## src/rtl/portal_msg_framer.sv

```systemverilog
// portal_msg_framer
//   Buffers one message of payload words, then emits a header beat
//   {method[15:0], len[15:0]} (len = stored payload words + 1) followed by
//   the stored payload words, using valid/ready handshakes on both sides.
//   Words beyond MAX_WORDS are dropped and flagged in sticky err_overflow.
//
// Ports
//   CLK, RST_N          clock, asynchronous active-low reset
//   in_valid/in_ready   producer handshake; in_data payload, in_last end of
//                       message, in_method sampled with the first word only
//   src_rdy/dst_rdy     sink handshake; beat is the outgoing beat
//   err_overflow        sticky overflow flag, cleared only by reset
//   msg_count           messages fully emitted
//
// Configuration
//   PORTAL_FRAMER_STATS_EN  when defined, msg_count counts emitted messages
//                           (wrapping); when undefined msg_count is tied to 0.
module portal_msg_framer #(
  parameter int MAX_WORDS = 16
) (
  input  logic        CLK,
  input  logic        RST_N,
  input  logic        in_valid,
  output logic        in_ready,
  input  logic [31:0] in_data,
  input  logic        in_last,
  input  logic [15:0] in_method,
  output logic        src_rdy,
  input  logic        dst_rdy,
  output logic [31:0] beat,
  output logic        err_overflow,
  output logic [31:0] msg_count
);

  localparam int AW = $clog2(MAX_WORDS);
  localparam int CW = $clog2(MAX_WORDS + 1);
  localparam logic [CW-1:0] MAX_C  = CW'(MAX_WORDS);
  localparam logic [CW-1:0] ZERO_C = CW'(0);
  localparam logic [CW-1:0] ONE_C  = CW'(1);

  typedef enum logic [1:0] {
    FILL    = 2'd0,
    HDR     = 2'd1,
    PAYLOAD = 2'd2
  } state_e;

  state_e        state_q, state_d;
  logic [CW-1:0] wcount_q, wcount_d;   // payload words stored
  logic [CW-1:0] rcount_q, rcount_d;   // index of the next payload word to show
  logic [15:0]   method_q, method_d;
  logic          src_rdy_q, src_rdy_d;
  logic          in_ready_q, in_ready_d;
  logic [31:0]   beat_q, beat_d;
  logic          err_overflow_q, err_overflow_d;
  logic [31:0]   mem [MAX_WORDS];

  logic accept_s;
  logic store_s;
  logic tx_s;

  // in_ready_q is only high in FILL, so an accept can only happen there.
  assign accept_s = in_valid && in_ready_q;
  assign store_s  = accept_s && (wcount_q < MAX_C);
  assign tx_s     = src_rdy_q && dst_rdy;

  // Payload buffer; contents survive reset by design.
  always_ff @(posedge CLK) begin
    if (store_s) begin
      mem[wcount_q[AW-1:0]] <= in_data;
    end
  end

  // Next-state and next-output logic for the framing FSM.
  always_comb begin
    state_d        = state_q;
    wcount_d       = wcount_q;
    rcount_d       = rcount_q;
    method_d       = method_q;
    src_rdy_d      = src_rdy_q;
    in_ready_d     = in_ready_q;
    beat_d         = beat_q;
    err_overflow_d = err_overflow_q;
    case (state_q)
      FILL: begin
        if (accept_s) begin
          if (store_s) begin
            wcount_d = wcount_q + ONE_C;
          end else begin
            err_overflow_d = 1'b1;
          end
          // An empty buffer means this is the first word of the message.
          if (wcount_q == ZERO_C) begin
            method_d = in_method;
          end else begin
            method_d = method_q;
          end
          if (in_last) begin
            state_d    = HDR;
            src_rdy_d  = 1'b1;
            in_ready_d = 1'b0;
            rcount_d   = ZERO_C;
            beat_d     = {method_d, 16'(wcount_d) + 16'd1};
          end else begin
            state_d = FILL;
          end
        end else begin
          state_d = FILL;
        end
      end
      HDR: begin
        if (tx_s) begin
          state_d  = PAYLOAD;
          beat_d   = mem[{AW{1'b0}}];
          rcount_d = ONE_C;
        end else begin
          state_d = HDR;
        end
      end
      PAYLOAD: begin
        if (tx_s) begin
          // rcount_q == wcount_q: the beat just taken was the last stored word.
          if (rcount_q == wcount_q) begin
            state_d    = FILL;
            src_rdy_d  = 1'b0;
            in_ready_d = 1'b1;
            wcount_d   = ZERO_C;
            rcount_d   = ZERO_C;
          end else begin
            beat_d   = mem[rcount_q[AW-1:0]];
            rcount_d = rcount_q + ONE_C;
          end
        end else begin
          state_d = PAYLOAD;
        end
      end
      default: begin
        state_d    = FILL;
        src_rdy_d  = 1'b0;
        in_ready_d = 1'b1;
        wcount_d   = ZERO_C;
        rcount_d   = ZERO_C;
      end
    endcase
  end

  // FSM and output registers.
  always_ff @(posedge CLK or negedge RST_N) begin
    if (!RST_N) begin
      state_q        <= FILL;
      wcount_q       <= ZERO_C;
      rcount_q       <= ZERO_C;
      method_q       <= 16'd0;
      src_rdy_q      <= 1'b0;
      in_ready_q     <= 1'b1;
      beat_q         <= 32'd0;
      err_overflow_q <= 1'b0;
    end else begin
      state_q        <= state_d;
      wcount_q       <= wcount_d;
      rcount_q       <= rcount_d;
      method_q       <= method_d;
      src_rdy_q      <= src_rdy_d;
      in_ready_q     <= in_ready_d;
      beat_q         <= beat_d;
      err_overflow_q <= err_overflow_d;
    end
  end

  assign in_ready     = in_ready_q;
  assign src_rdy      = src_rdy_q;
  assign beat         = beat_q;
  assign err_overflow = err_overflow_q;

`ifdef PORTAL_FRAMER_STATS_EN
  logic [31:0] msg_count_q, msg_count_d;
  logic        msg_done_s;

  assign msg_done_s = (state_q == PAYLOAD) && tx_s && (rcount_q == wcount_q);

  // Count completed messages, wrapping naturally at 2^32.
  always_comb begin
    msg_count_d = msg_count_q;
    if (msg_done_s) begin
      msg_count_d = msg_count_q + 32'd1;
    end else begin
      msg_count_d = msg_count_q;
    end
  end

  // Message counter register.
  always_ff @(posedge CLK or negedge RST_N) begin
    if (!RST_N) begin
      msg_count_q <= 32'd0;
    end else begin
      msg_count_q <= msg_count_d;
    end
  end

  assign msg_count = msg_count_q;
`else
  assign msg_count = 32'd0;
`endif

endmodule
```

## config.mk

```make
export PLATFORM = ihp-sg13g2
export DESIGN_NAME = portal_msg_framer
export DESIGN_NICKNAME = d
export VERILOG_FILES = /design/src/rtl/portal_msg_framer.sv
export SDC_FILE = /design/constraint.sdc
export NUM_CORES = 1
export LEC_CHECK = 0
export BUFFER_PORTS_ARGS = -buffer_cell sg13g2_buf_2
export CAP_MARGIN = 40
export CELL_PAD_IN_SITES_DETAIL_PLACEMENT = 1
export CELL_PAD_IN_SITES_GLOBAL_PLACEMENT = 2
export CORE_ASPECT_RATIO = 0.9
export CORE_MARGIN = 17
export CORE_UTILIZATION = 40
export DETAILED_ROUTE_END_ITERATION = 7
export PLACE_DENSITY = 0.75
export SLEW_MARGIN = 5
export SYNTH_ARGS = -nofsm -noshare
export SYNTH_HDL_FRONTEND = slang
export SYNTH_SLANG_ARGS = --single-unit
export TNS_END_PERCENT = 50
```

## constraint.sdc

```tcl
create_clock -name CLK -period 1.3 [get_ports CLK]
set_clock_uncertainty 0.1 [all_clocks]
set_input_delay 0.13 -clock CLK [delete_from_list [all_inputs] [get_ports CLK]]
set_output_delay 0.13 -clock CLK [all_outputs]
set_load 0.02 [all_outputs]
```

Yosys cells after proc, flatten, opt, wreduce, memory -nomap -nowiden
Memory sizes are Yosys's and may differ from the RTL's.
Index checks and enable logic that the tools add are counted.

storage, ports and cells
  register bits = 63
  word-level logic and storage cells = 75
  bits of input ports = 53
  memories kept = 1
  memory bits (read-only) = 0
  memory bits (writable) = 512
  latch bits = 0
  output and inout bits = 67

memory list
  memory  depth  bits a word  read ports  clocked after memory_dff  write ports  RTL line  RTL
  mem     16     32           2           0                         1            55        logic [31:0] mem [MAX_WORDS];

cells by class
  bitwise logic cells = 2
  magnitude comparators = 1
  multipliers = 0
  eq/ne operators = 10
  divide/modulo/power cells = 0
  shift operators = 0
  muxes and demuxes = 38
  $add $sub $neg = 3
  reduce and logical (&&, ||, !) cells = 12

operators by type and width
  cell                                                                   count
  32-bit two-way mux                                                     5
  32-bit case mux with 3 select lines                                    1
  5-bit two-way mux                                                      11
  5-bit case mux with 3 select lines                                     2
  16-bit two-way mux                                                     1
  2-bit != test, second input constant                                   6
  1-bit two-way mux                                                      11
  5-bit by 1-bit adder with 5-bit output, second input constant          2
  2-bit two-way mux                                                      4
  4-bit AND reduction                                                    2
  5-bit by 1-bit adder with 6-bit output, second input constant          1
  1-bit case mux with 3 select lines                                     2
  2-bit case mux with 3 select lines                                     1
  6-bit AND reduction                                                    1
  5-bit equality test                                                    1
  5-bit zero test                                                        1
  5-bit < comparator, second input constant                              1
  5-bit AND reduction                                                    1
  1-bit logical AND                                                      3
  3-bit != test, second input constant                                   1
  3-bit AND reduction                                                    1
  3-bit nonzero test                                                     1
  2-bit by 1-bit equality test with 1-bit output, second input constant  1
  2-bit equality test, second input constant                             1
  other kinds (3)                                                        4

Logic depth before layout (Yosys ltp)
Gate-level depths: netlist (run 1).

  word-level depth = 9
  gate-level depth with buffers = 9
  gate-level depth less buffers = 6

Worst setup path after synthesis (run 1)
OpenSTA, ideal clock, no wires.

  path kind = reg-to-reg
  start point = register rcount_q[0]
  end point = register beat_q[5], in the netlist beat[5]
  data required time = 1.078 ns
  stages on the path, launching flop included = 8
  arrival time = 1.122 ns
  library setup time = 0.122 ns
  setup slack = -0.044 ns
  path through = dfrbpq_1 > buf_8 > buf_8 > buf_2 > mux4_1 > a221oi_1 > o21ai_1 > mux2_1

between the ends
  word-level cells in the longest chain between the ends = 4
  elaborated cells on any way between the ends = 7
  those cells by class = 2 x eq/ne; 3 x mux; 1 x reduce/logical; 1 x memory

ends and longest elaborated chain
  element                              RTL line  RTL
  start, declared                      49        logic [CW-1:0] rcount_q, rcount_d;
  start signal, assigned               160       rcount_q <= rcount_d;
  memory 16 x 32 bit                   --
  32-bit two-way mux                   122       if (rcount_q == wcount_q) begin
  32-bit two-way mux                   120       if (tx_s) begin
  32-bit case mux with 3 select lines  83        case (state_q)
  end signal, assigned                 164       beat_q <= beat_d;
  end, declared                        53        logic [31:0] beat_q, beat_d;

Several ways; a longest one is shown, not always the timed one. The select of a mux whose other input is x is not followed.
A chain may end at the register's enable or synchronous reset.

Final worst setup path (run 1)
  start point = register wcount_q[1]
  end point = memory mem[14][12]

between the ends
  word-level cells in the longest chain between the ends = 4

ends and longest elaborated chain
  element                                  RTL line  RTL
  start, declared                          48        logic [CW-1:0] wcount_q, wcount_d;
  start signal, assigned                   159       wcount_q <= wcount_d;
  5-bit < comparator                       63        assign store_s = accept_s && (wcount_q < MAX_C);
  1-bit logical AND                        63
  1-bit two-way mux                        68        if (store_s) begin
  1-bit two-way mux (implied by the code)  69        mem[wcount_q[AW-1:0]] <= in_data;
  end, declared                            55

Several ways; a longest one is shown, not always the timed one.

==> results of run 1 <==
[metrics by stage]
step / instance area (um2) / power [uW] / util (%) / hold slack [ps]
3_3_place_gp: 58200 / 24500 / 46.1 / 178
2_1_floorplan: 54800 / 24300 / - / 127
5_1_grt: 66000 / 41600 / 52.3 / 17.7
3_5_place_dp: 58200 / 24500 / 46.1 / 177
6_report: 66000 / 40800 / 52.3 / 74.5
4_1_cts: 64800 / 40900 / 51.3 / 6.99
[tightest hold or removal path, delay by kind of cell]
family   cells  cell delay, ps
mux          1             140
buf+inv      2             200
[registers in the layout, summed over array words and instances, names as in the netlist]
name	count
beat	32
err_overflow	1
in_ready	1
mem	512
method_q	16
rcount_q	5
src_rdy	1
state_q	2
wcount_q	5
[repair_timing]
item / 4_1_cts / 5_1_grt
endpoints found under the hold margin: 176 / 0
setup buffers: 29 / 41
resized for setup: 127 / 100
setup endpoints to repair: 561 / 566
pin swaps: 21 / 33
hold buffers: 49 / 0
[power by group]
part | switching (uW) | internal, uW | total [uW]
registers | 0 | 23800 | 23800
clock network | 5490 | 10800 | 16300
logic | 451 | 160 | 612
[cell type report]
class,count,area [um2]
clock buffers,97,4400
clock inverters,1,5.44
fillers,7345,60300
inverters,49,278
multi-input cells,1117,19000
flip-flops and latches,575,28200
tie cells,544,3950
repair buffers,631,10200
[worst min path at each step]
stage / start / end / slack [ps]
6_report: in_data[27] / mem[3][27] / 70
4_1_cts: in_data[27] / mem[3][27] / 7
3_3_place_gp: err_overflow / err_overflow / 180
3_5_place_dp: err_overflow / err_overflow / 180
5_1_grt: in_data[29] / mem[11][29] / 20
2_1_floorplan: RST_N / beat[0] / 130
[routing by layer]
metal | GRT usage [%] | vias up
Metal5 | 0 | -
Metal4 | 0 | 2
Metal3 | 16.0 | 152
Metal2 | 22.3 | 8601
Metal1 | - | 9227
[kinds of logic (layout without fill, tap and decap cells)]
| family | after synthesis | after routing | share of synthesized area, % |
|---|---|---|---|
| multiplexers | 679 | 679 | 28.8 |
| flip-flops | 575 | 575 | 55.4 |
| buffers and inverters | 307 | 778 | 7.53 |
| AND/OR/NAND/NOR | 260 | 260 | 4.47 |
| AO/OA/AOI/OAI | 168 | 168 | 3.48 |
| XOR/XNOR | 10 | 10 | 0.285 |
| other | 2 | 544 | 0.0285 |
[layout by cell type, fill, tap and decap left out, drive strengths merged, types with 48 or more instances in the layout]
cell         Yosys  layout
mux4           118     118
nor2            48      48
tiehi            1     512
dfrbpq         575     575
mux2           561     561
inv             49      50
o21ai           52      52
buf            258     679
nand2           68      68
dlygate4sd3      0      49
==> results.json, run 1 <==
{
  "run_status": "complete, but fails checks",
  "violations": "max-fanout violations, negative setup slack",
  "grt_pass1_wl_um": 164000,
  "viasPerCell": 5.97,
  "ir_drop_mv": 9.03,
  "dp_hpwl_um": 83900,
  "finalWorstSetupSlack_ps": -218,
  "hold_path_depth": 3,
  "slowest_stage": "dfrbpq_2",
  "rows": 89,
  "first_global_vias": 20200,
  "worst-path-buf-inv": 8,
  "syn_avg_cell_area_um2": 25.4,
  "dr.max_layer_used": "Metal5",
  "yosysWarnings": 1,
  "critical_path.endpoint_type": "flop",
  "cts_tree": "built",
  "crit_end": "mem[14][12]",
  "placed_cells": 2803,
  "post-place-ws_ps": -303,
  "synth_ff_type": "dfrbpq_1",
  "synth.most_common_cell": "dfrbpq_1",
  "antenna_found_initial": 0,
  "syn_inst": 2001,
  "grtUsageTotal_pct": 9.43,
  "drtAntennaViolNets": 0,
  "syn2layout_area_growth_pct": 29.7,
  "fmax_mhz": 659,
  "synth_top_area_share_pct": 55.4,
  "path_delay_family": "buffers and inverters",
  "dr_wl_metal4_um": 938,
  "r2r_cells": 11,
  "critPathLaunchType": "flop",
  "drv_cap": 0,
  "die_h_um": 372,
  "tightest_slew_ps": 312,
  "dieArea_mm2": 0.153,
  "first_pass_iters": 4,
  "synth_seq_cells": 575,
  "crit_cells": 11,
  "grt-ovfl-total": 0,
  "clk_pin_slew_ps": 20,
  "finalHoldViolCount": 0,
  "cts_sinks": 575,
  "start_util_pct": 40.3,
  "totalWireLength_um": 112000,
  "nWellTaps": 0,
  "diodes": 0,
  "power.leakage_uw": 4.07,
  "min_path_type": "in2reg",
  "grt_max_degree": 17,
  "drv_slew": 0,
  "wl_metal3_um": 51700,
  "place.gp.congestion": 0.456,
  "cp_data_arrival_time_ps": 1640,
  "worstPathCellList": "buf_8 > buf_1 > buf_8 > inv_2 > nor4_2 > buf_2 > nand3_1 > buf_4 > buf_8 > buf_8 > mux2_1",
  "setup_tns_ps": -59890,
  "drive_gt1_share_pct": 17.5,
  "syn_area_mm2": 0.0509,
  "fp.dieW_um": 410,
  "routedWlPerCell_um": 37.3,
  "coreArea_mm2": 0.126,
  "wl_metal2_um": 59600,
  "synthTopCellsByArea": "dfrbpq_1 (55%), mux2_1 (20%), mux4_1 (8.8%)",
  "r2r_slack_ps": -220,
  "rsz0062_at_grt": "true",
  "num_vias": 18000,
  "ys_seq_area_share_pct": 55.4,
  "synth_top_area_cell": "dfrbpq_1",
  "drtIter0Drc": 693,
  "synthTopCellsByCount": "dfrbpq_1 (575), mux2_1 (561), mux4_1 (118)",
  "slowest_delay_ps": 200,
  "r2r_start": "wcount_q[1]",
  "synthDistinctLibCells": 39,
  "h-tree-depth": 4,
  "p_per_area_mw_per_mm2": 618,
  "portBuffers": 87,
  "r2r-end": "mem[14][12]",
  "path_max_fanout": 6,
  "fin_crit_sh_pct": 117,
  "ctsLongestPathBuffers": 3,
  "finalNonFillerCells": 3014,
  "nNetsFinal": 3060,
  "root_buffer": "buf_16",
  "cts_buffers": 89,
  "cp_common_cell": "buf_8",
  "criticalPathCategory": "reg2reg",
  "setup_violations": 551,
  "drv_fanout": 1,
  "startpoint": "wcount_q[1]",
  "drc": 0,
  "worstPathRequired_ps": 1420,
  "clk_latency_ps": 340,
  "ioPinCount": 120,
  "relSlewSlack_pct": 87.6,
  "min_period_ps": 1520
}
Note: power is estimated with default switching activity, not from simulation.
==> run 2: changes to the inputs <==
--- a/config.mk
+++ b/config.mk
@@ -13,6 +13,7 @@
 export CORE_MARGIN = 17
 export CORE_UTILIZATION = 40
 export DETAILED_ROUTE_END_ITERATION = 7
+export MAX_ROUTING_LAYER = Metal4
 export PLACE_DENSITY = 0.75
 export SLEW_MARGIN = 5
 export SYNTH_ARGS = -nofsm -noshare
==> run 2 against run 1 <==
  * The run still ends with max-fanout violations, negative setup slack unresolved
  * Maximum frequency up 1.1%
  * Sequential share of layout area down 0.080 points
  * Clock power about the same
  * Wire length down 0.25%
  * First-iteration DRC count up 4.0%
  * Register-to-register slack better by 20 ps
  * Critical path type unchanged
  * Critical endpoint is now mem[2][27]
  * Highest routed layer is now Metal4
==> results.json, run 2 (synthesis results as in run 1) <==
{
  "startpoint": "wcount_q[1]",
  "drv_slew": 0,
  "fmax_mhz": 666,
  "nFillCells": 7337,
  "finalNonFillerCells": 3017,
  "ctsLongestPathBuffers": 3,
  "violations": "max-fanout violations, negative setup slack",
  "min_path_type": "in2reg",
  "num_vias": 17900,
  "coreArea_mm2": 0.126,
  "clk_pin_slew_ps": 20,
  "cts_tree": "built",
  "start_util_pct": 40.3,
  "nWellTaps": 0,
  "placed_cells": 2803,
  "nNetsFinal": 3063,
  "crit_end": "mem[2][27]",
  "grtUsageTotal_pct": 13.0,
  "drv_fanout": 1,
  "dp_hpwl_um": 83900,
  "grt_pass1_wl_um": 164000,
  "fin_crit_sh_pct": 115,
  "drtAntennaViolNets": 0,
  "fp.dieW_um": 410,
  "design_area_mm2": 0.0661,
  "power.leakage_uw": 4.07,
  "min_period_ps": 1500,
  "setup_violations": 542,
  "r2r_cells": 11,
  "ioPinCount": 120,
  "root_buffer": "buf_16",
  "cp_data_arrival_time_ps": 1620,
  "rsz0062_at_grt": "true",
  "finalWorstSetupSlack_ps": -201,
  "r2r_slack_ps": -200,
  "place_area_mm2": 0.0582,
  "dieArea_mm2": 0.153,
  "layout_common_cells": "dfrbpq_1 (568), mux2_1 (560), tiehi (512)",
  "totalWireLength_um": 112000,
  "drv_cap": 0,
  "grt_max_degree": 17,
  "tightest_slew_ps": 313,
  "path_max_fanout": 8,
  "largest_reg_flops": 512,
  "routedWlPerCell_um": 37.1,
  "h-tree-depth": 4,
  "diodes": 0,
  "critical_path.endpoint_type": "flop",
  "clk_latency_ps": 340,
  "syn2layout_area_growth_pct": 29.9,
  "grt-ovfl-total": 0,
  "r2r_start": "wcount_q[1]",
  "worstPathRequired_ps": 1420,
  "antenna_found_initial": 0,
  "cts_buffers": 89,
  "first_global_vias": 20300,
  "cts_sinks": 575,
  "criticalPathCategory": "reg2reg",
  "r2r-end": "mem[2][27]",
  "final_common_cell": "dfrbpq_1",
  "portBuffers": 87,
  "p_per_area_mw_per_mm2": 617,
  "critPathLaunchType": "flop",
  "run_status": "complete, but fails checks",
  "drc": 0,
  "die_h_um": 372,
  "rows": 89,
  "drive_gt1_share_pct": 17.7,
  "finalHoldViolCount": 0,
  "place.gp.congestion": 0.561,
  "drtIter0Drc": 721,
  "ir_drop_mv": 9.14,
  "viasPerCell": 5.93,
  "first_pass_iters": 4,
  "relSlewSlack_pct": 87.5
}
## run 2: cell count changes in the layout (fill, tap and decap cells not counted), sizes merged
cell	change
buf	+3
## run 2: per-stage QoR
step | util [%] | setup slack (ps) | setup TNS [ps] | hold WS, ps | power (uW)
floorplan | - | -18.1 | -18.1 | 127 | 24300
global placement | 46.1 | -273 | -59460 | 178 | 24500
detailed placement | 46.1 | -303 | -73040 | 177 | 24500
CTS | 51.3 | -162 | -23800 | 6.99 | 40900
global route | 52.4 | -299 | -99410 | 15.2 | 41600
finish | 52.4 | -201 | -61790 | 71.4 | 40800
## run 2: report_power, final
part	internal, uW	switching (uW)
sequential	23800	0
combinational	160	451
clock	10800	5500
total	34800	5950
## run 2: worst max-delay path, cell delays in order, from the launching register on
cell and delay (ps):
dfrbpq_2 200, buf_8 80, buf_1 80, buf_8 80, inv_2 30, nor4_2 140
buf_2 150, buf_2 90, nand2_2 80, buf_8 110, buf_8 100, mux2_1 140
## run 2: worst min path at each step
| stage | to | cells past startpoint | from |
|---|---|---|---|
| 6_report | mem[3][27] | 3 | in_data[27] |
| 3_3_place_gp | err_overflow | 1 | err_overflow |
| 3_5_place_dp | err_overflow | 1 | err_overflow |
| 2_1_floorplan | beat[0] | 0 | RST_N |
| 5_1_grt | mem[7][27] | 3 | in_data[27] |
| 4_1_cts | mem[3][27] | 3 | in_data[27] |
## run 2: area by class of cell
type	instances	area, um2	share of cell area [%]
repair buffers	634	10300	15.5
clock inverters	1	5.44	0.00823
clock buffers	97	4400	6.66
multi-input cells	1117	19000	28.8
inverters	49	278	0.420
flip-flops and latches	575	28200	42.6
tie cells	544	3950	5.97
## run 2: repair_timing
item	in CTS	in global routing
endpoints found under the setup margin	561	567
hold buffers	49	0
pin swaps	21	36
setup buffers	29	44
cloned	0	0
endpoints found under the hold margin	176	0
resized for setup	127	107
## run 2: per-layer routing
layer	routed length (um)	global-route usage, %	part of all wire (%)	up-vias
Metal1	-	-	-	9233
Metal2	59500	22.3	53	8532
Metal3	51700	16.0	46	139
Metal4	784	0	0.70	0
Metal5	0	-	0	-
